File: src/rtl/wb_arbiter2.sv
// Two-master round-robin Wishbone arbiter that muxes the granted master onto one slave port.
// Optional slave-timeout bus-error return is enabled with `define WB_ARB_TIMEOUT_EN.
module wb_arbiter2 #(
  parameter int AW = 16,
  parameter int DW = 16
`ifdef WB_ARB_TIMEOUT_EN
  , parameter int TIMEOUT = 16
`endif
) (
  input  logic          clk_i,
  input  logic          rst_i,
  input  logic [AW-1:0] m0_adr_i,
  input  logic [DW-1:0] m0_dat_i,
  input  logic          m0_we_i,
  input  logic          m0_cyc_i,
  input  logic          m0_stb_i,
  output logic [DW-1:0] m0_dat_o,
  output logic          m0_ack_o,
  input  logic [AW-1:0] m1_adr_i,
  input  logic [DW-1:0] m1_dat_i,
  input  logic          m1_we_i,
  input  logic          m1_cyc_i,
  input  logic          m1_stb_i,
  output logic [DW-1:0] m1_dat_o,
  output logic          m1_ack_o,
  output logic [AW-1:0] s_adr_o,
  output logic [DW-1:0] s_dat_o,
  output logic          s_we_o,
  output logic          s_cyc_o,
  output logic          s_stb_o,
  input  logic [DW-1:0] s_dat_i,
  input  logic          s_ack_i
);

  typedef enum logic [1:0] {IDLE, GNT0, GNT1} state_e;

  state_e state_q, state_d;
  logic   last_q, last_d;

  always_ff @(posedge clk_i) begin
    if (rst_i) begin
      state_q <= IDLE;
      last_q  <= 1'b1;
    end else begin
      state_q <= state_d;
      last_q  <= last_d;
    end
  end

  // A tie in IDLE goes to the master that was not granted last.
  always_comb begin
    state_d = state_q;
    last_d  = last_q;
    case (state_q)
      IDLE: begin
        if (m0_cyc_i && (!m1_cyc_i || last_q)) begin
          state_d = GNT0;
        end else if (m1_cyc_i) begin
          state_d = GNT1;
        end
      end
      GNT0: begin
        if (!m0_cyc_i) begin
          state_d = m1_cyc_i ? GNT1 : IDLE;
        end
      end
      GNT1: begin
        if (!m1_cyc_i) begin
          state_d = m0_cyc_i ? GNT0 : IDLE;
        end
      end
      default: state_d = IDLE;
    endcase
    if (state_d == GNT0) begin
      last_d = 1'b0;
    end else if (state_d == GNT1) begin
      last_d = 1'b1;
    end
  end

`ifdef WB_ARB_TIMEOUT_EN
  localparam int CW = $clog2(TIMEOUT + 1);

  logic [CW-1:0] toCnt_q, toCnt_d;
  logic          abort;

  assign abort = (state_q != IDLE) && (toCnt_q == CW'(TIMEOUT));

  always_comb begin
    toCnt_d = toCnt_q;
    if (abort || (state_d != state_q) || s_ack_i) begin
      toCnt_d = '0;
    end else if (s_cyc_o && s_stb_o) begin
      toCnt_d = toCnt_q + 1'b1;
    end
  end

  always_ff @(posedge clk_i) begin
    if (rst_i) begin
      toCnt_q <= '0;
    end else begin
      toCnt_q <= toCnt_d;
    end
  end
`endif

  always_comb begin
    s_adr_o  = '0;
    s_dat_o  = '0;
    s_we_o   = 1'b0;
    s_cyc_o  = 1'b0;
    s_stb_o  = 1'b0;
    m0_ack_o = 1'b0;
    m1_ack_o = 1'b0;
    m0_dat_o = s_dat_i;
    m1_dat_o = s_dat_i;
    case (state_q)
      GNT0: begin
        s_adr_o  = m0_adr_i;
        s_dat_o  = m0_dat_i;
        s_we_o   = m0_we_i;
        s_cyc_o  = m0_cyc_i;
        s_stb_o  = m0_stb_i;
        m0_ack_o = s_ack_i & m0_stb_i;
      end
      GNT1: begin
        s_adr_o  = m1_adr_i;
        s_dat_o  = m1_dat_i;
        s_we_o   = m1_we_i;
        s_cyc_o  = m1_cyc_i;
        s_stb_o  = m1_stb_i;
        m1_ack_o = s_ack_i & m1_stb_i;
      end
      default: ;
    endcase
`ifdef WB_ARB_TIMEOUT_EN
    // Bus-error return: strobe withdrawn from the slave, master acked with all-ones data.
    if (abort) begin
      s_stb_o = 1'b0;
      if (state_q == GNT0) begin
        m0_ack_o = 1'b1;
        m0_dat_o = '1;
      end else begin
        m1_ack_o = 1'b1;
        m1_dat_o = '1;
      end
    end
`endif
  end

endmodule

File: config.mk
export PLATFORM = asap7
export DESIGN_NAME = wb_arbiter2
export DESIGN_NICKNAME = d
export VERILOG_FILES = /design/src/rtl/wb_arbiter2.sv
export SDC_FILE = /design/constraint.sdc
export NUM_CORES = 1
export LEC_CHECK = 0
export BUFFER_PORTS_ARGS = -buffer_cell BUFx2_ASAP7_75t_R
export CORE_MARGIN = 1
export CORE_UTILIZATION = 31
export CORNER = TC
export CTS_BUF_LIST = BUFx16f_ASAP7_75t_R
export DETAILED_ROUTE_END_ITERATION = 8
export GPL_ROUTABILITY_DRIVEN = 1
export PLACE_DENSITY = 0.88
export SLEW_MARGIN = 10
export SYNTH_ARGS = -nofsm -noshare
export SYNTH_HDL_FRONTEND = slang
export SYNTH_SLANG_ARGS = --single-unit
File: constraint.sdc
# times in ps, capacitances in fF
create_clock -name clk_i -period 345 [get_ports clk_i]
set_input_delay 69 -clock clk_i [delete_from_list [all_inputs] [get_ports clk_i]]
set_output_delay 69 -clock clk_i [all_outputs]
set_load 5 [all_outputs]
==> summary.md, run 1 <==
| Metric | Value |
|---|---|
| M4 usage | `0.0530` |
| Max-capacitance violation count | `0` |
| Cell-by-cell listing of the critical path | `INVx3 -> AND2x4 -> AO22x1 -> BUFx2` |
| Area of the multi-input gates | `between 6 and 7 um2` |
| X dimension of the die | `about 7.9 um` |
| Buffers inserted during post-CTS setup optimization | `0` |
| Fraction of synthesized cell area in xor and xnor cells | `0` |
| Sum of negative setup slack | `0 ps` |
| GR Overflow Total | `0` |
| Upper clock frequency limit | `~3.2 GHz` |
| Compound-cell area share of the yosys netlist | `0.528` |
| Result of the run | `finished clean` |
| Yosys top cell area share | `0.401` |
| Routed length on M4 | `around 71 um` |
| Core region area | `33.4 um2` |
| Number of nets in the synthesized netlist | `approximately 190` |
| Most used flip-flop cell after synthesis | `DFFHQNx1_ASAP7_75t_R` |
| Required time of the critical path | `between 200 and 300 ps` |
| Deepest level of the CTS H-tree | `1` |
| Post-route cell area | `approximately 18 um2` |
| WP buf/inv | `2` |
| Total placed instance area | `between 15 and 20 um2` |
| Synthesized-area fraction occupied by adder cells | `0` |
| First-pass DRT Iterations | `2` |
| Residual antenna-violating net count after detailed routing | `0` |
| Data arrival at the endpoint of the critical path | `241 ps` |
| Cell accounting for the most synthesized area | `AO22x2_ASAP7_75t_R` |
| Number of hold buffers added after cts | `0` |
| Fill cells | `between 150 and 200` |
| Clock tree from TritonCTS | `built` |
| Starting density of the core | `0.327` |
| Count of unique library cells instantiated by Yosys | `18` |
| Ports | `approximately 160` |
| Detailed-routing wirelength on M2 | `roughly 110 um` |
| Nature of the critical path startpoint | `register` |
| Average wire per standard cell | `about 1.9 um` |
| Power per unit of standard cell area | `around 8000 mW/mm2` |
| Routing usage on M3 | `0.133` |
| Post-synth top cells | `BUFx2_ASAP7_75t_R (32), AO22x2_ASAP7_75t_R (30), AO22x1_ASAP7_75t_R (4)` |
| Vias post-DR | `1295` |
| Nets | `roughly 260` |
| M2 GRT Util | `0.128` |
| Gate family responsible for the most delay along the worst path | `flip-flops` |
| Main combinational cell family by area after synthesis | `compound AO/OA/AOI/OAI gates` |
| Synthesized-area fraction occupied by and/or/nand/nor cells | `0.0842` |
| Via count of the first global-routing pass | `between 1000 and 1500` |
| Resized cells post-CTS | `0` |
| Max-slew headroom at the worst pin | `0.788` |
| Synthesized instance count | `96` |
| Last weighted congestion value of the routability-driven placer | `around 0.56` |
| Root Buffer | `BUFx16f_ASAP7_75t_R` |
| Cell count after placement | `~210` |
| Total of buffers placed on input and output ports | `109` |
| Worst Hold Margin | `~58 ps` |
| GRT Max-Usage Layer | `M3` |
| Clock net sink count | `3` |
| Seq/Total Area, Yosys | `0.0802` |
| Total routed wirelength | `a little over 400 um` |
| Post-synthesis area per instance | `0.114 um2` |
| Final count of pins violating max slew | `0` |
| Final setup slack of the worst path | `35.5 ps` |
| Inserted Clock Buffers | `3` |
| Worst Path Max Fanout | `34` |
| Dominant cells by area after synthesis | `AO22x2_ASAP7_75t_R (40%), BUFx2_ASAP7_75t_R (21%), DFFHQNx1_ASAP7_75t_R (8.0%)` |
| Ratio of cells with drive above 1 in the final layout | `0.877` |
| Slowest cell on crit path | `DFFHQNx1_ASAP7_75t_R` |
| Die outline area | `roughly 63 um2` |
| Summed instance area of the synthesized netlist | `10.9 um2` |
| RSZ-0062 raised after global routing | `false` |
| Wire length of the first global-routing pass | `just under 600 um` |
| Leakage power total | `about 17 nW` |
| Total routing usage reported by global routing | `0.0771` |
| Worst Skew | `between 1 and 1.5 ps` |
| Count of synthesis-stage warnings from yosys | `1` |
| Hold crit path type | `input port to register` |
| Vertical die dimension | `just under 8 um` |
| IR Drop Worst-Case VDD | `roughly 0.004 V` |
| Ant diodes | `0` |
| Largest net degree at the start of global routing | `35` |
| Number of register bits inferred by synthesis | `3` |
| DRC Markers | `0` |
| Cell with the most instances after synthesis | `BUFx2_ASAP7_75t_R` |
| Area taken by flip-flops and latches | `a little under 0.9 um2` |
| Post-detail-place hpwl | `roughly 350 um` |
| Transition time at the pin with the least slew margin | `67.8 ps` |
| Area Overhead vs Synth | `64.7%` |
| M3 WL | `roughly 150 um` |
| Post-route fraction of the period consumed by the critical path | `0.897` |
| Number of hold violations in the final report | `0` |
| Max Root-Sink Buffers | `2` |
| Share of async-settable or async-resettable flops after synthesis | `0` |
| Post-placement worst setup slack | `78.4 ps` |
| Final critical path time including I/O delays and setup | `about 310 ps` |
| Category of the most critical setup path | `register to output port` |
| Avg Vias per Cell | `a little over 6` |
| Register clock-pin slew on the reported worst setup and hold paths | `roughly 6.7 ps` |
| Largest stage delay on the critical path | `~70 ps` |
| Capturing element type of the critical path | `output port` |
| Worst-skew pair later-pin latency | `34 ps` |
| Layout Cells excl Fill | `~210` |
| Number of setup violations in the final report | `0` |
| Starting DRC count in detailed routing | `9` |
| Row Count | `21` |
[registers in the layout, summed over array words and instances (netlist names)]
name     cells
last_q       1
state_q      2
[final cells by class]
class / count / share of cell area
Clock buffer: 3 / 0.0536
Tap cell: 42 / 0.0682
Sequential cell: 3 / 0.0487
Clock inverter: 1 / 0.00244
Inverter: 4 / 0.0130
Multi-Input combinational cell: 51 / 0.372
Timing Repair Buffer: 109 / 0.442
[routing by layer]
metal / part of all wire / up-vias
M1: - / 478
M2: 0.27 / 561
M3: 0.38 / 138
M4: 0.17 / 112
M5: 0.17 / 6
M6: 0 / 0
M7: 0 / -
[per-stage QoR]
stage | power [mW] | util
2_1_floorplan | 0.0658 | -
3_3_place_gp | 0.0721 | 0.508
3_5_place_dp | 0.0725 | 0.508
4_1_cts | 0.145 | 0.538
5_1_grt | 0.147 | 0.538
6_report | 0.144 | 0.538
[path summary, 6_finish.rpt]
path                   start       to  slack, ps  cells past startpoint
hold reg to reg       last_q   last_q         85                      3
setup reg to reg  state_q[0]   last_q        183                      4
setup / recovery  state_q[1]  s_cyc_o         35                      4
hold / removal         rst_i   last_q         58                      2
[logic make-up (layout without fill, tap and decap cells)]
group                  Yosys count  in the layout
buffers and inverters           42            117
DFF                              3              3
and+or+nand+nor                  9              9
AOI/OAI and AO/OA               42             42
[layout by cell type (no fill, tap or decap), drive strengths merged]
| cell | n |
|---|---|
| BUF | 112 |
| AO22 | 34 |
| INV | 5 |
| AND2 | 4 |
| AND3 | 3 |
| AO21 | 3 |
| DFFHQN | 3 |
| OAI21 | 2 |
| AND4 | 1 |
| OA21 | 1 |
| NOR2 | 1 |
| OA211 | 1 |
| OAI22 | 1 |
[power breakdown]
part / switching, mW / internal (mW)
clock: 0.0113 / 0.0603
combinational: 0.0310 / 0.0289
sequential: 0.000891 / 0.0113
total: 0.0432 / 0.100
[worst register-to-register path, stage by stage, from the launching register on]
cell and delay (ps):
DFFHQNx1_ASAP7_75t_R 65, INVx3_ASAP7_75t_R 26, NOR2x1_ASAP7_75t_R 22, OAI21x1_ASAP7_75t_R 16, AO21x1_ASAP7_75t_R 20
No activity file was read; power rests on OpenSTA's default activity.
==> run 2, diff against run 1 <==
--- a/config.mk
+++ b/config.mk
@@ -6,10 +6,13 @@
 export NUM_CORES = 1
 export LEC_CHECK = 0
 export BUFFER_PORTS_ARGS = -buffer_cell BUFx2_ASAP7_75t_R
+export CAP_MARGIN = 5
+export CORE_ASPECT_RATIO = 0.7
 export CORE_MARGIN = 1
 export CORE_UTILIZATION = 31
 export CORNER = TC
 export CTS_BUF_LIST = BUFx16f_ASAP7_75t_R
+export CTS_CLUSTER_SIZE = 30
 export DETAILED_ROUTE_END_ITERATION = 8
 export GPL_ROUTABILITY_DRIVEN = 1
 export PLACE_DENSITY = 0.88
==> summary.md, run 2 (synthesis results as in run 1) <==
| Metric | Value |
|---|---|
| Result of the run | `finished clean` |
| Inserted Clock Buffers | `3 (unchanged)` |
| Final critical path time including I/O delays and setup | `305 ps (-4.91 ps)` |
| Core region area | `34.1 um2 (+2.2%)` |
| Detailed-routing wirelength on M2 | `117 um (+6.4%)` |
| Sum of negative setup slack | `0 ps (unchanged)` |
| M3 WL | `141 um (-7.8%)` |
| Net switching power | `42.9 uW (-0.66%)` |
| Register clock-pin slew on the reported worst setup and hold paths | `7 ps (about the same)` |
| Sequential share of power | `0.085 (about the same)` |
| Last weighted congestion value of the routability-driven placer | `0.513 (-8.9%)` |
| Max-capacitance violation count | `0 (unchanged)` |
| Starting density of the core | `0.320 (-0.00712)` |
| First-pass DRT Iterations | `2 (unchanged)` |
| Hold crit path type | `input port to register` |
| Fraction of power consumed by combinational cells | `0.419 (+0.002)` |
| Internal power | `100 uW (about the same)` |
| Reg with most FFs | `state_q` |
| Clock net sink count | `3 (unchanged)` |
| Number of hold buffers added after cts | `0 (unchanged)` |
| Max-slew headroom at the worst pin | `0.810 (+0.0213)` |
| Die outline area | `63.3 um2 (+0.60%)` |
| X dimension of the die | `9.09 um (+15%)` |
| Most frequent cells in the layout | `BUFx2_ASAP7_75t_R (109), AO22x2_ASAP7_75t_R (30), AO22x1_ASAP7_75t_R (4)` |
| Post-route fraction of the period consumed by the critical path | `0.883 (-0.0142)` |
| Most common cell after layout, fill and taps aside | `BUFx2_ASAP7_75t_R` |
| Worst Path Max Fanout | `34 (unchanged)` |
| Biggest regs | `state_q: 2 flops, last_q: 1 flops` |
| Worst-skew pair later-pin latency | `34 ps (about the same)` |
| Transition time at the pin with the least slew margin | `60.9 ps (-6.83 ps)` |
| Number of hold violations in the final report | `0 (unchanged)` |
| Beginning of the critical path | `state_q[0]` |
| Final count of pins violating max slew | `0 (unchanged)` |
| Nets | `261 (unchanged)` |
| Power per unit of standard cell area | `8060 mW/mm2 (+0.78%)` |
| Area Overhead vs Synth | `63.1%` |
| Ant diodes | `0 (unchanged)` |
| Via count of the first global-routing pass | `1348 (+4.3%)` |
| Post-detail-place hpwl | `342 um (-3.5%)` |
| Total routing usage reported by global routing | `0.0750 (-0.00218)` |
| Average wire per standard cell | `1.95 um (+2.1%)` |
| Total routed wirelength | `403 um (-0.74%)` |
| Residual antenna-violating net count after detailed routing | `0 (unchanged)` |
| Final setup slack of the worst path | `40.4 ps (+4.91 ps)` |
| Worst min-delay path startpoint | `rst_i` |
| Worst Skew | `0.890 ps (-0.123 ps)` |
| Data arrival at the endpoint of the critical path | `236 ps (-5 ps)` |
| Vertical die dimension | `6.96 um (-12%)` |
| Total of buffers placed on input and output ports | `109 (unchanged)` |
| DRC Markers | `0 (unchanged)` |
| Clock tree from TritonCTS | `built` |
| Total power of the final layout | `143 uW (-0.20%)` |
| Required time of the critical path | `276 ps (about the same)` |
| Wire length of the first global-routing pass | `599 um (+2.6%)` |
| RSZ-0062 raised after global routing | `false` |
| Worst reg2reg path startpoint | `state_q[0]` |
| Number of flip-flops under the largest register name | `2 (unchanged)` |
| Buffers inserted during post-CTS setup optimization | `0 (unchanged)` |
| Leakage power total | `17.4 nW (unchanged)` |
| GR Overflow Total | `0 (unchanged)` |
| Vias post-DR | `1337 (+3.2%)` |
| Post-placement worst setup slack | `78.2 ps (-0.124 ps)` |
| Row Count | `18 (-14%)` |
| Routed length on M4 | `80 um (+13%)` |
| Ratio of cells with drive above 1 in the final layout | `0.877 (unchanged)` |
| Starting DRC count in detailed routing | `40 (+31)` |
| Deepest level of the CTS H-tree | `1 (unchanged)` |
| Clock power frac | `0.496 (-0.002)` |
| Number of setup violations in the final report | `0 (unchanged)` |
| IR Drop Worst-Case VDD | `0.00256 V (-38%)` |
| Resized cells post-CTS | `0 (unchanged)` |
| Ports | `158 (unchanged)` |
| Worst Hold Margin | `58.5 ps (+0.560 ps)` |
| Capturing element type of the critical path | `output port` |
| Root Buffer | `BUFx16f_ASAP7_75t_R` |
| Largest net degree at the start of global routing | `35 (unchanged)` |
| Avg Vias per Cell | `6.46 (+6.2%)` |
| Sw Ratio | `0.299 (-0.00138)` |
| Category of the most critical setup path | `register to output port` |
| Nature of the critical path startpoint | `register` |
| Max Root-Sink Buffers | `2 (unchanged)` |
| Upper clock frequency limit | `3.28 GHz (+1.6%)` |
run 2: cell type report:
type	count	area, um2
clock buffers	3	0.962
clock inverters	1	0.0437
fillers	187	16.3
inverters	4	0.233
multi-input cells	51	6.68
flip-flops and latches	3	0.875
well taps	36	1.05
repair buffers	109	7.95
run 2: power groups by stage:
stage	registers (mW)	clock network [mW]	logic [mW]
after floorplan	0.0123	0	0.0535
after global routing	0.0123	0.0730	0.0620
final	0.0122	0.0712	0.0601
after detailed placement	0.0123	0	0.0602
after global placement	0.0123	0	0.0600
after CTS	0.0122	0.0715	0.0604
run 2: worst paths after layout:
kind | end | slack, ps | cells after the start
hold reg to reg | last_q | 87 | 3
hold / removal | last_q | 58 | 2
setup / recovery | s_dat_o[5] | 40 | 4
setup reg to reg | last_q | 183 | 4
run 2: worst max-delay path, stage by stage (launching register included):
cell                  delay (ps)
DFFHQNx1_ASAP7_75t_R          65
INVx3_ASAP7_75t_R             26
AND2x4_ASAP7_75t_R            45
AO22x2_ASAP7_75t_R            35
BUFx2_ASAP7_75t_R             27
run 2: per-layer routing:
| layer | vias to the layer above | share of wire | GRT usage |
|---|---|---|---|
| M2 | 587 | 0.29 | 0.142 |
| M1 | 478 | - | - |
| M3 | 154 | 0.35 | 0.114 |
| M6 | 0 | 0.012 | 0.0104 |
| M4 | 100 | 0.20 | 0.0553 |
| M5 | 18 | 0.14 | 0.0624 |
| M7 | - | 0 | 0 |
run 2: through the flow:
stage,cells,cell area (um2),util
after floorplan,96,10.9,-
after global placement,203,16.8,0.492
after detailed placement,203,16.8,0.492
after CTS,207,17.8,0.521
after global routing,207,17.8,0.521
final,207,17.8,0.521
==> run 3, diff against run 2 <==
--- a/config.mk
+++ b/config.mk
@@ -15,7 +15,9 @@
 export CTS_CLUSTER_SIZE = 30
 export DETAILED_ROUTE_END_ITERATION = 8
 export GPL_ROUTABILITY_DRIVEN = 1
+export HOLD_SLACK_MARGIN = 12.0
 export PLACE_DENSITY = 0.88
+export RECOVER_POWER = 100
 export SLEW_MARGIN = 10
 export SYNTH_ARGS = -nofsm -noshare
 export SYNTH_HDL_FRONTEND = slang
==> summary.md, run 3 (synthesis results as in run 1) <==
| Metric | Value |
|---|---|
| Result of the run | `finished clean` |
| Vias post-DR | `1330 (-0.52%)` |
| M3 WL | `142 um (+0.71%)` |
| Row Count | `18 (unchanged)` |
| Largest net degree at the start of global routing | `35 (unchanged)` |
| Starting DRC count in detailed routing | `38 (-5.0%)` |
| Core region area | `34.1 um2 (unchanged)` |
| Ports | `158 (unchanged)` |
| Ratio of cells with drive above 1 in the final layout | `0.778 (-0.0994)` |
| Residual antenna-violating net count after detailed routing | `0 (unchanged)` |
| Worst-skew pair later-pin latency | `34 ps (about the same)` |
| Inserted Clock Buffers | `3 (unchanged)` |
| Max-capacitance violation count | `0 (unchanged)` |
| Buffers inserted during post-CTS setup optimization | `0 (unchanged)` |
| IR Drop Worst-Case VDD | `0.00254 V (-0.88%)` |
| Total power of the final layout | `141 uW (-1.6%)` |
| Total of buffers placed on input and output ports | `109 (unchanged)` |
| Largest stage delay on the critical path | `66 ps (about the same)` |
| Starting density of the core | `0.320 (unchanged)` |
| First-pass DRT Iterations | `2 (unchanged)` |
| Resized cells post-CTS | `0 (unchanged)` |
| Avg Vias per Cell | `6.43 (-0.52%)` |
| Worst Path Max Fanout | `34 (unchanged)` |
| Worst Skew | `0.890 ps (+0.000261 ps)` |
| Area Overhead vs Synth | `60.7%` |
| DRC Markers | `0 (unchanged)` |
| Nets | `261 (unchanged)` |
| Reg with most FFs | `state_q` |
| Last weighted congestion value of the routability-driven placer | `0.513 (unchanged)` |
| Total routing usage reported by global routing | `0.0750 (unchanged)` |
| Clock net sink count | `3 (unchanged)` |
| Capturing element type of the critical path | `output port` |
| Data arrival at the endpoint of the critical path | `243 ps (+7 ps)` |
| Ant diodes | `0 (unchanged)` |
| Die outline area | `63.3 um2 (unchanged)` |
| Max Root-Sink Buffers | `2 (unchanged)` |
| Deepest level of the CTS H-tree | `1 (unchanged)` |
| Register clock-pin slew on the reported worst setup and hold paths | `7 ps (about the same)` |
| Detailed-routing wirelength on M2 | `116 um (-0.85%)` |
| Biggest regs | `state_q: 2 flops, last_q: 1 flops` |
| Number of hold buffers added after cts | `0 (unchanged)` |
| Top routing layer used | `M6` |
| Category of the most critical setup path | `register to output port` |
| Slowest cell on crit path | `DFFHQNx1_ASAP7_75t_R` |
| Upper clock frequency limit | `3.21 GHz (-2.3%)` |
| Wire length of the first global-routing pass | `599 um (unchanged)` |
| Average wire per standard cell | `1.95 um (+0.25%)` |
| Transition time at the pin with the least slew margin | `54.5 ps (-6.45 ps)` |
| Hold crit path type | `input port to register` |
| Final critical path time including I/O delays and setup | `312 ps (+7.26 ps)` |
| Total routed wirelength | `404 um (+0.25%)` |
| Number of setup violations in the final report | `0 (unchanged)` |
| Required time of the critical path | `276 ps (about the same)` |
| Sum of negative setup slack | `0 ps (unchanged)` |
| Vertical die dimension | `6.96 um (unchanged)` |
| Post-detail-place hpwl | `342 um (unchanged)` |
| RSZ-0062 raised after global routing | `false` |
| Routed length on M4 | `82 um (+2.5%)` |
| Most frequent cells in the layout | `BUFx2_ASAP7_75t_R (109), AO22x1_ASAP7_75t_R (20), AO22x2_ASAP7_75t_R (14)` |
| Most common cell after layout, fill and taps aside | `BUFx2_ASAP7_75t_R` |
| Final count of pins violating max slew | `0 (unchanged)` |
| Cell-by-cell listing of the critical path | `INVx1 -> AND2x4 -> AO22x1 -> BUFx2` |
| Max-slew headroom at the worst pin | `0.830 (+0.0202)` |
| GR Overflow Total | `0 (unchanged)` |
| Clock tree from TritonCTS | `built` |
| Root Buffer | `BUFx16f_ASAP7_75t_R` |
| Power per unit of standard cell area | `8050 mW/mm2 (-0.15%)` |
| Number of hold violations in the final report | `0 (unchanged)` |
| Leakage power total | `16.4 nW (-5.8%)` |
| Number of flip-flops under the largest register name | `2 (unchanged)` |
| Via count of the first global-routing pass | `1348 (unchanged)` |
| X dimension of the die | `9.09 um (unchanged)` |
| Nature of the critical path startpoint | `register` |
| Post-route fraction of the period consumed by the critical path | `0.904 (+0.0211)` |
==> run 3: cell count changes in the layout (fill, tap and decap cells not counted) <==
cell                previous run  this run
AO22x2_ASAP7_75t_R            30        14
AO22x1_ASAP7_75t_R             4        20
INVx1_ASAP7_75t_R              3         4
INVx3_ASAP7_75t_R              2         1
==> run 3: report_power, final <==
| part | switching (mW) | internal [mW] | leakage, nW | total (mW) |
|---|---|---|---|---|
| sequential | 0.000797 | 0.0113 | 0.675 | 0.0121 |
| clock | 0.0109 | 0.0603 | 1.56 | 0.0712 |
| combinational | 0.0305 | 0.0274 | 14.1 | 0.0578 |
==> run 3: worst paths after layout <==
path,from,endpoint,slack (ps),cells past startpoint
min reg2reg,last_q,last_q,87,3
min,rst_i,last_q,58,2
max,state_q[1],s_dat_o[12],33,4
max reg2reg,state_q[1],last_q,174,4
==> run 3: per-layer routing <==
metal  GRT usage  up-vias
M3         0.114      156
M2         0.142      578
M1             -      478
M5        0.0624       18
M7             0        -
M4        0.0553      100
M6        0.0104        0
==> run 3: critical path: cells and delay by family, from the launching register on <==
kind | cells | cell delay [ps]
buffers and inverters | 2 | 59
flip-flops | 1 | 66
AND/OR/NAND/NOR | 1 | 43
AO/OA/AOI/OAI | 1 | 36
==> run 3: final cells by class <==
cell class                 instances  area [um2]
clock buffer                       3       0.962
clock inverter                     1      0.0437
fill                             191        16.6
inverter                           4       0.204
multi-input combinational         51        6.44
sequential                         3       0.875
tap                               36        1.05
timing repair buffer             109        7.95
==> run 3: metrics by stage <==
step / util / std cells / instance area (um2) / hold WS (ps) / setup slack, ps
finish: 0.514 / 207 / 17.5 / 58.5 / 33.1
global route: 0.514 / 207 / 17.5 / 57.9 / 22.3
CTS: 0.521 / 207 / 17.8 / 58.1 / 41.8
detailed placement: 0.492 / 203 / 16.8 / 85.6 / 78.2
global placement: 0.492 / 203 / 16.8 / 85.7 / 79.8
floorplan: - / 96 / 10.9 / 70.9 / 106
